[src/rtl/fht_loader_pkg.sv]
// Shared types and defaults for the FHT input loader (fht_loader).
package fht_loader_pkg;

  localparam int D_BIT_DEF = 17;
  localparam int A_BIT_DEF = 8;

  typedef enum logic [1:0] {
    ST_LOAD = 2'd0,
    ST_FIRE = 2'd1,
    ST_RUN  = 2'd2,
    ST_HOLD = 2'd3
  } state_t;

  // Frame length: four RAM(A) banks of 2^a_bit words each.
  function automatic int frame_len(input int a_bit);
    return 4 << a_bit;
  endfunction

endpackage

[src/rtl/fht_loader_bitrev.sv]
// fht_bitrev: purely combinational bit reversal of a W-bit index.
module fht_bitrev #(
  parameter int W = 10
) (
  input  logic [W-1:0] idx,
  output logic [W-1:0] rev
);

  for (genvar i = 0; i < W; i++) begin : g_rev
    assign rev[i] = idx[W-1-i];
  end

endmodule

[src/rtl/fht_loader.sv]
// Streams one N-point frame into the four RAM(A) banks of fht_top, then starts it.
// Define FHT_LOADER_BITREV_EN for bit-reversed write order; otherwise natural order.
module fht_loader
  import fht_loader_pkg::*;
#(
  parameter int D_BIT = D_BIT_DEF,
  parameter int A_BIT = A_BIT_DEF
) (
  input  logic               iCLK,
  input  logic               iRESET,
  // Handshake: a sample transfers on every rising iCLK where iVALID & oREADY.
  input  logic               iVALID,
  input  logic [D_BIT-2:0]   iDATA,
  output logic               oREADY,
  output logic [D_BIT-2:0]   oDATA,
  output logic [A_BIT-1:0]   oADDR_WR,
  output logic               oWE_0,
  output logic               oWE_1,
  output logic               oWE_2,
  output logic               oWE_3,
  output logic               oSTART,
  input  logic               iRDY,
  input  logic               iRELEASE,
  output logic               oBUSY,
  output logic [7:0]         oFRAME_CNT,
  output logic [1:0]         oSTATE
);

  localparam int CNT_W = A_BIT + 2;
  localparam logic [CNT_W-1:0] CNT_LAST = CNT_W'(frame_len(A_BIT) - 1);

  state_t             state, state_nxt;
  logic [CNT_W-1:0]   cnt;
  logic [CNT_W-1:0]   widx;
  logic               ready_en;
  logic               rdy_q;
  logic               hs;
  logic               start_q;
  logic [3:0]         we_q;
  logic [D_BIT-2:0]   data_q;
  logic [A_BIT-1:0]   addr_q;
  logic [7:0]         frame_cnt;

`ifdef FHT_LOADER_BITREV_EN
  fht_bitrev #(.W(CNT_W)) u_bitrev (
    .idx (cnt),
    .rev (widx)
  );
`else
  assign widx = cnt;
`endif

  // ready_en keeps oREADY low while reset is asserted and until the first edge after it.
  assign oREADY = ready_en & (state == ST_LOAD);
  assign hs     = iVALID & oREADY;

  always_comb begin
    state_nxt = state;
    case (state)
      ST_LOAD: if (hs && (cnt == CNT_LAST)) state_nxt = ST_FIRE;
      ST_FIRE: state_nxt = ST_RUN;
      // Only a fresh rising edge of iRDY marks completion; a level carried over from FIRE does not.
      ST_RUN:  if (iRDY && !rdy_q) state_nxt = ST_HOLD;
      ST_HOLD: if (iRELEASE) state_nxt = ST_LOAD;
      default: state_nxt = ST_LOAD;
    endcase
  end

  always_ff @(posedge iCLK or negedge iRESET) begin
    if (!iRESET) state <= ST_LOAD;
    else         state <= state_nxt;
  end

  always_ff @(posedge iCLK or negedge iRESET) begin
    if (!iRESET) begin
      ready_en  <= 1'b0;
      rdy_q     <= 1'b0;
      cnt       <= '0;
      start_q   <= 1'b0;
      we_q      <= '0;
      data_q    <= '0;
      addr_q    <= '0;
      frame_cnt <= '0;
    end else begin
      ready_en <= 1'b1;
      rdy_q    <= iRDY;
      start_q  <= (state == ST_FIRE);
      we_q     <= '0;
      if (state == ST_FIRE) frame_cnt <= frame_cnt + 8'd1;
      if (hs) begin
        cnt    <= cnt + CNT_W'(1);
        data_q <= iDATA;
        addr_q <= widx[A_BIT-1:0];
        we_q   <= 4'b0001 << widx[CNT_W-1:A_BIT];
      end
    end
  end

  assign oDATA      = data_q;
  assign oADDR_WR   = addr_q;
  assign oWE_0      = we_q[0];
  assign oWE_1      = we_q[1];
  assign oWE_2      = we_q[2];
  assign oWE_3      = we_q[3];
  assign oSTART     = start_q;
  assign oBUSY      = (state != ST_LOAD);
  assign oFRAME_CNT = frame_cnt;
  assign oSTATE     = state;

endmodule

[config.mk]
export PLATFORM = ihp-sg13g2
export DESIGN_NAME = fht_loader
export DESIGN_NICKNAME = d
export VERILOG_FILES = /design/src/rtl/fht_loader_pkg.sv /design/src/rtl/fht_loader_bitrev.sv /design/src/rtl/fht_loader.sv
export SDC_FILE = /design/constraint.sdc
export NUM_CORES = 1
export LEC_CHECK = 0
export ABC_AREA = 1
export ABC_CLOCK_PERIOD_IN_PS = 2520
export BUFFER_PORTS_ARGS = -buffer_cell sg13g2_buf_2
export CAP_MARGIN = 20
export CORE_MARGIN = 20
export CORE_UTILIZATION = 43
export CTS_CLUSTER_DIAMETER = 60
export DETAILED_ROUTE_END_ITERATION = 16
export PLACE_DENSITY = 0.78
export SYNTH_ARGS = -nofsm -noshare
export SYNTH_HDL_FRONTEND = slang
export SYNTH_HIERARCHICAL = 1
export SYNTH_SLANG_ARGS = --single-unit
[constraint.sdc]
create_clock -name iCLK -period 2.52 [get_ports iCLK]
set_clock_uncertainty 0.05 [all_clocks]
set_input_delay 0.504 -clock iCLK [delete_from_list [all_inputs] [get_ports iCLK]]
set_output_delay 0.504 -clock iCLK [all_outputs]
set_load 0.05 [all_outputs]
==> summary.md, run 1 <==
| Metric | Value |
|---|---|
| Post-synth top flop | `dfrbpq_1` |
| Design Power | `2.72 mW` |
| Initial Util | `45.9%` |
| Routed WL | `6300 um` |
| Most frequent cells in the layout | `61 x buf_2, 51 x dfrbpq_1, 19 x inv_1, 18 x mux2_1, 13 x buf_1` |
| Worst hold slack | `0.232 ns` |
| Row count | `23` |
| Die ar. | `17600 um^2` |
| Syn Area/Cell | `23.0 um^2` |
| First-pass GRT wire length | `9440 um` |
| Critical Path AT | `1.59 ns` |
| Setup ws final | `0.990 ns` |
| Area Growth Syn to Fin | `20.5%` |
| Die width | `133 um` |
| CTS Hold Bufs | `0` |
| Antenna violations before repair | `0` |
| Largest cells by area after synthesis | `dfrbpq_1 68%, mux2_1 8.9%, xnor2_1 3.9%, nand3_1 2.7%, nand2_1 2.4%` |
| DR WL/cell | `25.9 um` |
| DR iter-0 viols | `62` |
| Setup TNS | `0 ns` |
| IO buf count | `61` |
| Post-CTS Resized | `0` |
| Period Utilization, post-route | `60.7%` |
| Crit path top cell by count | `buf_1` |
| Post-DP HPWL | `5040 um` |
| Total track usage | `5.04%` |
| CP peak stage delay | `0.24 ns` |
| Later-pin clock latency in the skew report | `0.23 ns` |
| Setup violators final | `0` |
| Tmin final | `1.53 ns` |
| RSZ-0062 raised after global routing | `no` |
| WS Path Type | `reg2reg` |
| Top cell type's share of synthesized area | `67.9%` |
| CP endpoint kind | `flop` |
| # Max-Cap Violations | `0` |
| Startpoint types | `flop` |
| Worst r2r path cells | `6` |
| Lkg Pwr | `248 nW` |
| Worst-path fanout max | `8` |
| Setup crit end | `oDATA[1]` |
| Worst Path Required | `2.58 ns` |
| CTS tree | `done` |
| Peak Freq | `654 MHz` |
| Worst slew pin tran | `0.224 ns` |
| Vias | `1354` |
| Family with the most delay on the worst path | `buffers and inverters` |
| Post-synth top area cell | `dfrbpq_1` |
| Slowest cell on crit path | `dfrbpq_1` |
| Hold Path Class | `reg2reg` |
| Max_slew headroom | `91.0%` |
| Drt pass-1 iters | `4` |
| Gpl congestion | `0.526` |
| R2R Path Start | `oSTATE[0]` |
| Final ANT Viol Nets | `0` |
| Layout Utilization | `55.3%` |
| Synth Register Bits | `51` |
| Vias in the first global route | `1422` |
| Synth Instances | `160` |
| Core area | `8010 um^2` |
| Diodes inserted | `0` |
| Largest net degree at the start of global routing | `9` |
| Crit path buffers/inverters | `3` |
| FF-to-FF setup slack | `0.99 ns` |
| PD cells | `614 nW/um^2` |
| Crit. path cell count | `6` |
| Total gr overflow | `0` |
| CTS clk-pin slew, worst paths | `0.05 ns` |
| Ratio of cells with drive above 1 in the final layout | `31.7%` |
| Crit. Startpoint | `oSTATE[0]` |
| Worst VDD drop | `3.31 mV` |
| Synth Net Count | `181` |
| TritonCTS buffer count | `9` |
| Layout net count | `261` |
| Die H | `133 um` |
| CTS Buffer Depth | `2` |
| Root buffer cell | `buf_4` |
| Slew Limit Fails | `0` |
| Pre-CTS WS | `0.831 ns` |
| Syn Std Cell Area | `3680 um^2` |
| Status | `finished, final reports clean` |
| Post-CTS Setup Bufs | `0` |
| Ports | `62` |
| CP Cell Sequence | `nor2_1, nand3_1, buf_1, buf_1, buf_1, mux2_1` |
| Tap cells | `0` |
| Sequential area share after synthesis | `67.9%` |
| Fillers | `439` |
| Yosys warns | `3` |
| Via/cell ratio | `5.57` |
| Max-fanout violation count | `0` |
| Hold Vio Cnt, Final | `0` |
| R2r endpoint | `oDATA[1]` |
| Commonest non-fill, non-tap cell in the layout | `buf_2` |
| Clock tree sinks | `51` |
| DRC Markers | `0` |
| Unique masters post-synth | `21` |
| H-tree depth | `3` |
## per-layer routing
| metal | wire length (um) | vias up | part of all wire, % | track usage, % |
|---|---|---|---|---|
| Metal1 | - | 734 | - | - |
| Metal4 | 36 | 0 | 0.57 | 0 |
| Metal3 | 2910 | 10 | 46 | 7.88 |
| Metal2 | 3350 | 610 | 53 | 12.9 |
| Metal5 | 0 | - | 0 | 0 |
## kinds of logic after synthesis
kind of cell	share of synthesized area, %
flops	67.9
xor+xnor	5.13
buf+inv	3.75
simple gates	11.2
other cells	0.197
mux	8.88
compound gates	2.96
## report_power, final
part           internal, mW  switching [mW]  total [mW]
Clock                 0.137           0.166       0.303
Sequential             1.46           0.117        1.57
Combinational         0.273           0.571       0.844
## stage by stage
stage          std cells  instance area, um^2
5_1_grt              243                 4430
2_1_floorplan        160                 3680
3_3_place_gp         229                 4280
4_1_cts              243                 4430
6_report             243                 4430
3_5_place_dp         229                 4280
## worst min-delay path by stage
stage | startpoint | end | slack [ns] | cells past startpoint
finish | oFRAME_CNT[7] | oFRAME_CNT[7] | 0.23 | 1
global route | oFRAME_CNT[7] | oFRAME_CNT[7] | 0.25 | 1
CTS | oFRAME_CNT[7] | oFRAME_CNT[7] | 0.24 | 1
detailed placement | oFRAME_CNT[7] | oFRAME_CNT[7] | 0.23 | 1
global placement | oFRAME_CNT[7] | oFRAME_CNT[7] | 0.22 | 1
floorplan | cnt[9] | we_q[1] | 0.21 | 1
## final cells by class
cell class | instances | area [um^2] | area share, %
Inverter | 15 | 87.1 | 1.96
Clock buffer | 9 | 131 | 2.95
Tie cell | 1 | 7.26 | 0.164
Timing Repair Buffer | 74 | 648 | 14.6
Clock inverter | 5 | 27.2 | 0.614
Multi-Input combinational cell | 88 | 1040 | 23.4
Sequential cell | 51 | 2500 | 56.3
## state kept, by name, summed over array words and instances, names as in the netlist
register	count
oFRAME_CNT	8
oSTATE	2
ready_en	1
oSTART	1
we_q	4
oADDR_WR	8
oDATA	16
rdy_q	1
cnt	10
## synth_stat cells (2+ instances only)
cell type and n:
nor3_1 7, nor3_2 2, mux2_1 18, dfrbpq_1 51, nor2b_2 2, nor2_1 2
xnor2_1 10, nand3_1 11, nand2_1 12, nand4_1 2, inv_1 14, nor2b_1 5
o21ai_1 9, a21oi_1 3, buf_2 4, xor2_1 3
Note: power is estimated with default switching activity, not from simulation.
==> inputs of run 2 (changes only) <==
--- a/config.mk
+++ b/config.mk
@@ -5,15 +5,15 @@
 export SDC_FILE = /design/constraint.sdc
 export NUM_CORES = 1
 export LEC_CHECK = 0
-export ABC_AREA = 1
-export ABC_CLOCK_PERIOD_IN_PS = 2520
+export ABC_AREA = 0
+export ABC_CLOCK_PERIOD_IN_PS = 1300
 export BUFFER_PORTS_ARGS = -buffer_cell sg13g2_buf_2
 export CAP_MARGIN = 20
 export CORE_MARGIN = 20
 export CORE_UTILIZATION = 43
 export CTS_CLUSTER_DIAMETER = 60
 export DETAILED_ROUTE_END_ITERATION = 16
-export PLACE_DENSITY = 0.78
+export PLACE_DENSITY = 0.81
 export SYNTH_ARGS = -nofsm -noshare
 export SYNTH_HDL_FRONTEND = slang
 export SYNTH_HIERARCHICAL = 1
==> constraint.sdc (replaced) <==
create_clock -name iCLK -period 1.3 [get_ports iCLK]
set_clock_uncertainty 0.05 [all_clocks]
set_input_delay 0.26 -clock iCLK [delete_from_list [all_inputs] [get_ports iCLK]]
set_output_delay 0.26 -clock iCLK [all_outputs]
set_load 0.05 [all_outputs]
==> run 2 against run 1 <==
  * Worst hold slack lost 0.16 ns
  * Clock power grew 95%
  * Clock-buffer cell count is the same
  * Maximum frequency grew 27%
  * Non-clock buffer count is the same
  * First-iteration DRC count shrank 4.8%
  * Synthesized cell count shrank 12%
  * Total power grew 36%
  * Via count shrank 6.3%
  * Wire length grew 2.2%
  * Largest cell class unchanged
==> summary.md, run 2 <==
| Metric | Value |
|---|---|
| Syn Area/Cell | `26.1 um^2 (+14%)` |
| Largest cells by area after synthesis | `dfrbpq_1 68%, mux2_1 11%, xnor2_1 4.7%, xor2_1 2.4%, nand2_1 2.0%` |
| Slowest cell on crit path | `nor4_2` |
| CTS Hold Bufs | `0 (unchanged)` |
| Ratio of cells with drive above 1 in the final layout | `35.6% (+3.9 points)` |
| CTS clk-pin slew, worst paths | `0.05 ns (about the same)` |
| Synth cell count leaders | `51 x dfrbpq_1, 23 x mux2_1, 12 x xnor2_1` |
| Largest register FFs | `16 (unchanged)` |
| Antenna violations before repair | `0 (unchanged)` |
| Critical Path AT | `1.26 ns (-0.33 ns)` |
| Worst-path fanout max | `6 (-2)` |
| Initial Util | `45.9% (about the same)` |
| Total track usage | `5.20% (+0.17 points)` |
| Period Utilization, post-route | `92.7% (+32 points)` |
| Synth Instances | `141 (-12%)` |
| CTS Buffer Depth | `2 (unchanged)` |
| Worst VDD drop | `9.70 mV (+190%)` |
| Final ANT Viol Nets | `0 (unchanged)` |
| Layout net count | `243 (-6.9%)` |
| Non-filler cells, final | `225 (-7.4%)` |
| Die width | `133 um (about the same)` |
| Post-synth top area cell | `dfrbpq_1` |
| Synth Register Bits | `51 (unchanged)` |
| Area Growth Syn to Fin | `20.1%` |
| Post-CTS Setup Bufs | `0 (unchanged)` |
| Most frequent cell after synthesis | `dfrbpq_1` |
| Total gr overflow | `0 (unchanged)` |
| Routed WL | `6440 um (+2.2%)` |
| Row count | `23 (unchanged)` |
| Diodes inserted | `0 (unchanged)` |
| Tmin final | `1.21 ns (-0.325 ns)` |
| Core area | `8010 um^2 (unchanged)` |
| Tap cells | `0 (unchanged)` |
| Unique masters post-synth | `25 (+19%)` |
| Post-synth top flop | `dfrbpq_1` |
| Synth Net Count | `162 (-10%)` |
| CP peak stage delay | `0.23 ns (about the same)` |
| Worst slew pin tran | `0.245 ns (+0.0205 ns)` |
| H-tree depth | `3 (unchanged)` |
| WS Path Type | `reg2reg` |
| First-pass GRT wire length | `9790 um (+3.7%)` |
| Syn Std Cell Area | `3680 um^2 (about the same)` |
| TritonCTS buffer count | `9 (unchanged)` |
| Commonest non-fill, non-tap cell in the layout | `buf_2` |
| Peak Freq | `830 MHz (+27%)` |
| Root buffer cell | `buf_4` |
| DR iter-0 viols | `59 (-4.8%)` |
| Via/cell ratio | `5.64 (+1.2%)` |
| RSZ-0062 raised after global routing | `no` |
| CP endpoint kind | `flop` |
| Clock tree sinks | `51 (unchanged)` |
| CTS tree | `done` |
| Most frequent cells in the layout | `64 x buf_2, 49 x dfrbpq_1, 23 x mux2_1, 12 x xnor2_1` |
| Layout Utilization | `55.2% (-0.18 points)` |
| Drt pass-1 iters | `4 (unchanged)` |
| Status | `finished, final reports clean` |
| Hold Path Class | `in2reg` |
| Slew Limit Fails | `0 (unchanged)` |
| DRC Markers | `0 (unchanged)` |
| IO buf count | `61 (unchanged)` |
| Vias | `1269 (-6.3%)` |
| Die ar. | `17600 um^2 (about the same)` |
| Sequential area share after synthesis | `67.9% (about the same)` |
| PD cells | `839 nW/um^2 (+37%)` |
| Post-DP HPWL | `5170 um (+2.7%)` |
| Later-pin clock latency in the skew report | `0.23 ns (about the same)` |
| Ports | `62 (unchanged)` |
| Top cell type's share of synthesized area | `67.9% (about the same)` |
| Yosys warns | `3 (unchanged)` |
| Hold Vio Cnt, Final | `0 (unchanged)` |
| Startpoint types | `flop` |
| # Max-Cap Violations | `0 (unchanged)` |
| Setup violators final | `0 (unchanged)` |
| Lkg Pwr | `252 nW (+1.7%)` |
| DR WL/cell | `28.6 um (+10%)` |
| Cells after DPL | `211 (-7.9%)` |
| Die H | `133 um (about the same)` |
| Max-fanout violation count | `0 (unchanged)` |
| Largest net degree at the start of global routing | `9 (unchanged)` |
| CP Cell Sequence | `or2_1, buf_1, nor4_2, nand4_1, o21ai_1` |
| Vias in the first global route | `1436 (+0.98%)` |
| Worst Path Required | `1.35 ns (-1.23 ns)` |
| Max_slew headroom | `90.2% (-0.82 points)` |
| Post-CTS Resized | `0 (unchanged)` |
| Gpl congestion | `0.560 (+6.5%)` |
| Worst hold slack | `0.0706 ns (-0.161 ns)` |
## run 2: metrics by stage
stage | TNS [ns] | power, mW | area, um^2 | setup WS, ns
floorplan | -0.483 | 2.94 | 3720 | -0.0537
global placement | 0 | 3.14 | 4260 | 0.115
detailed placement | 0 | 3.16 | 4260 | 0.102
CTS | 0 | 3.74 | 4420 | 0.0821
global route | 0 | 3.83 | 4420 | 0.0133
finish | 0 | 3.71 | 4420 | 0.0949
## run 2: critical path: cells and delay by family, from the launching register on
family	cells	cell delay [ns]
DFF	1	0.21
and+or+nand+nor	3	0.57
buffers and inverters	1	0.13
AOI/OAI and AO/OA	1	0.12
## run 2: power breakdown
group | internal, mW | switching [mW]
Clock | 0.266 | 0.325
Combinational | 0.217 | 0.380
Sequential | 2.42 | 0.105
Total | 2.90 | 0.811
## run 2: kinds of logic after synthesis
group | count (synthesis) | synth area share, %
multiplexers | 23 | 11.3
buffers and inverters | 7 | 2.51
XOR/XNOR | 18 | 7.10
AO/OA/AOI/OAI | 3 | 0.886
flip-flops | 51 | 67.9
AND/OR/NAND/NOR | 38 | 10.1
other | 1 | 0.197
## run 2: worst paths after layout
check,slack [ns],from,cells after the start,end
max in group asynchronous,0.58,iRESET,3,oDATA[11]
max,0.09,oSTATE[1],5,oSTATE[0]
min,0.07,iRDY,1,rdy_q
max reg2reg,0.09,oSTATE[1],5,oSTATE[0]
min reg2reg,0.24,oFRAME_CNT[7],1,oFRAME_CNT[7]
min in group asynchronous,0.21,iRESET,1,oADDR_WR[0]
## run 2: area by class of cell
class / instances / area, um^2
Timing Repair Buffer: 74 / 653
Inverter: 3 / 16.3
Clock inverter: 5 / 27.2
Fill cell: 425 / 3590
Tie cell: 1 / 7.26
Clock buffer: 9 / 131
Multi-Input combinational cell: 82 / 1080
Sequential cell: 51 / 2500
## run 2: metal layers
metal | vias up | wire [um] | part of all wire (%) | global-route usage (%)
Metal1 | 682 | - | - | -
Metal2 | 585 | 3360 | 52 | 12.6
Metal3 | 2 | 3050 | 47 | 8.71
Metal4 | 0 | 28 | 0.43 | 0
Metal5 | - | 0 | 0 | 0
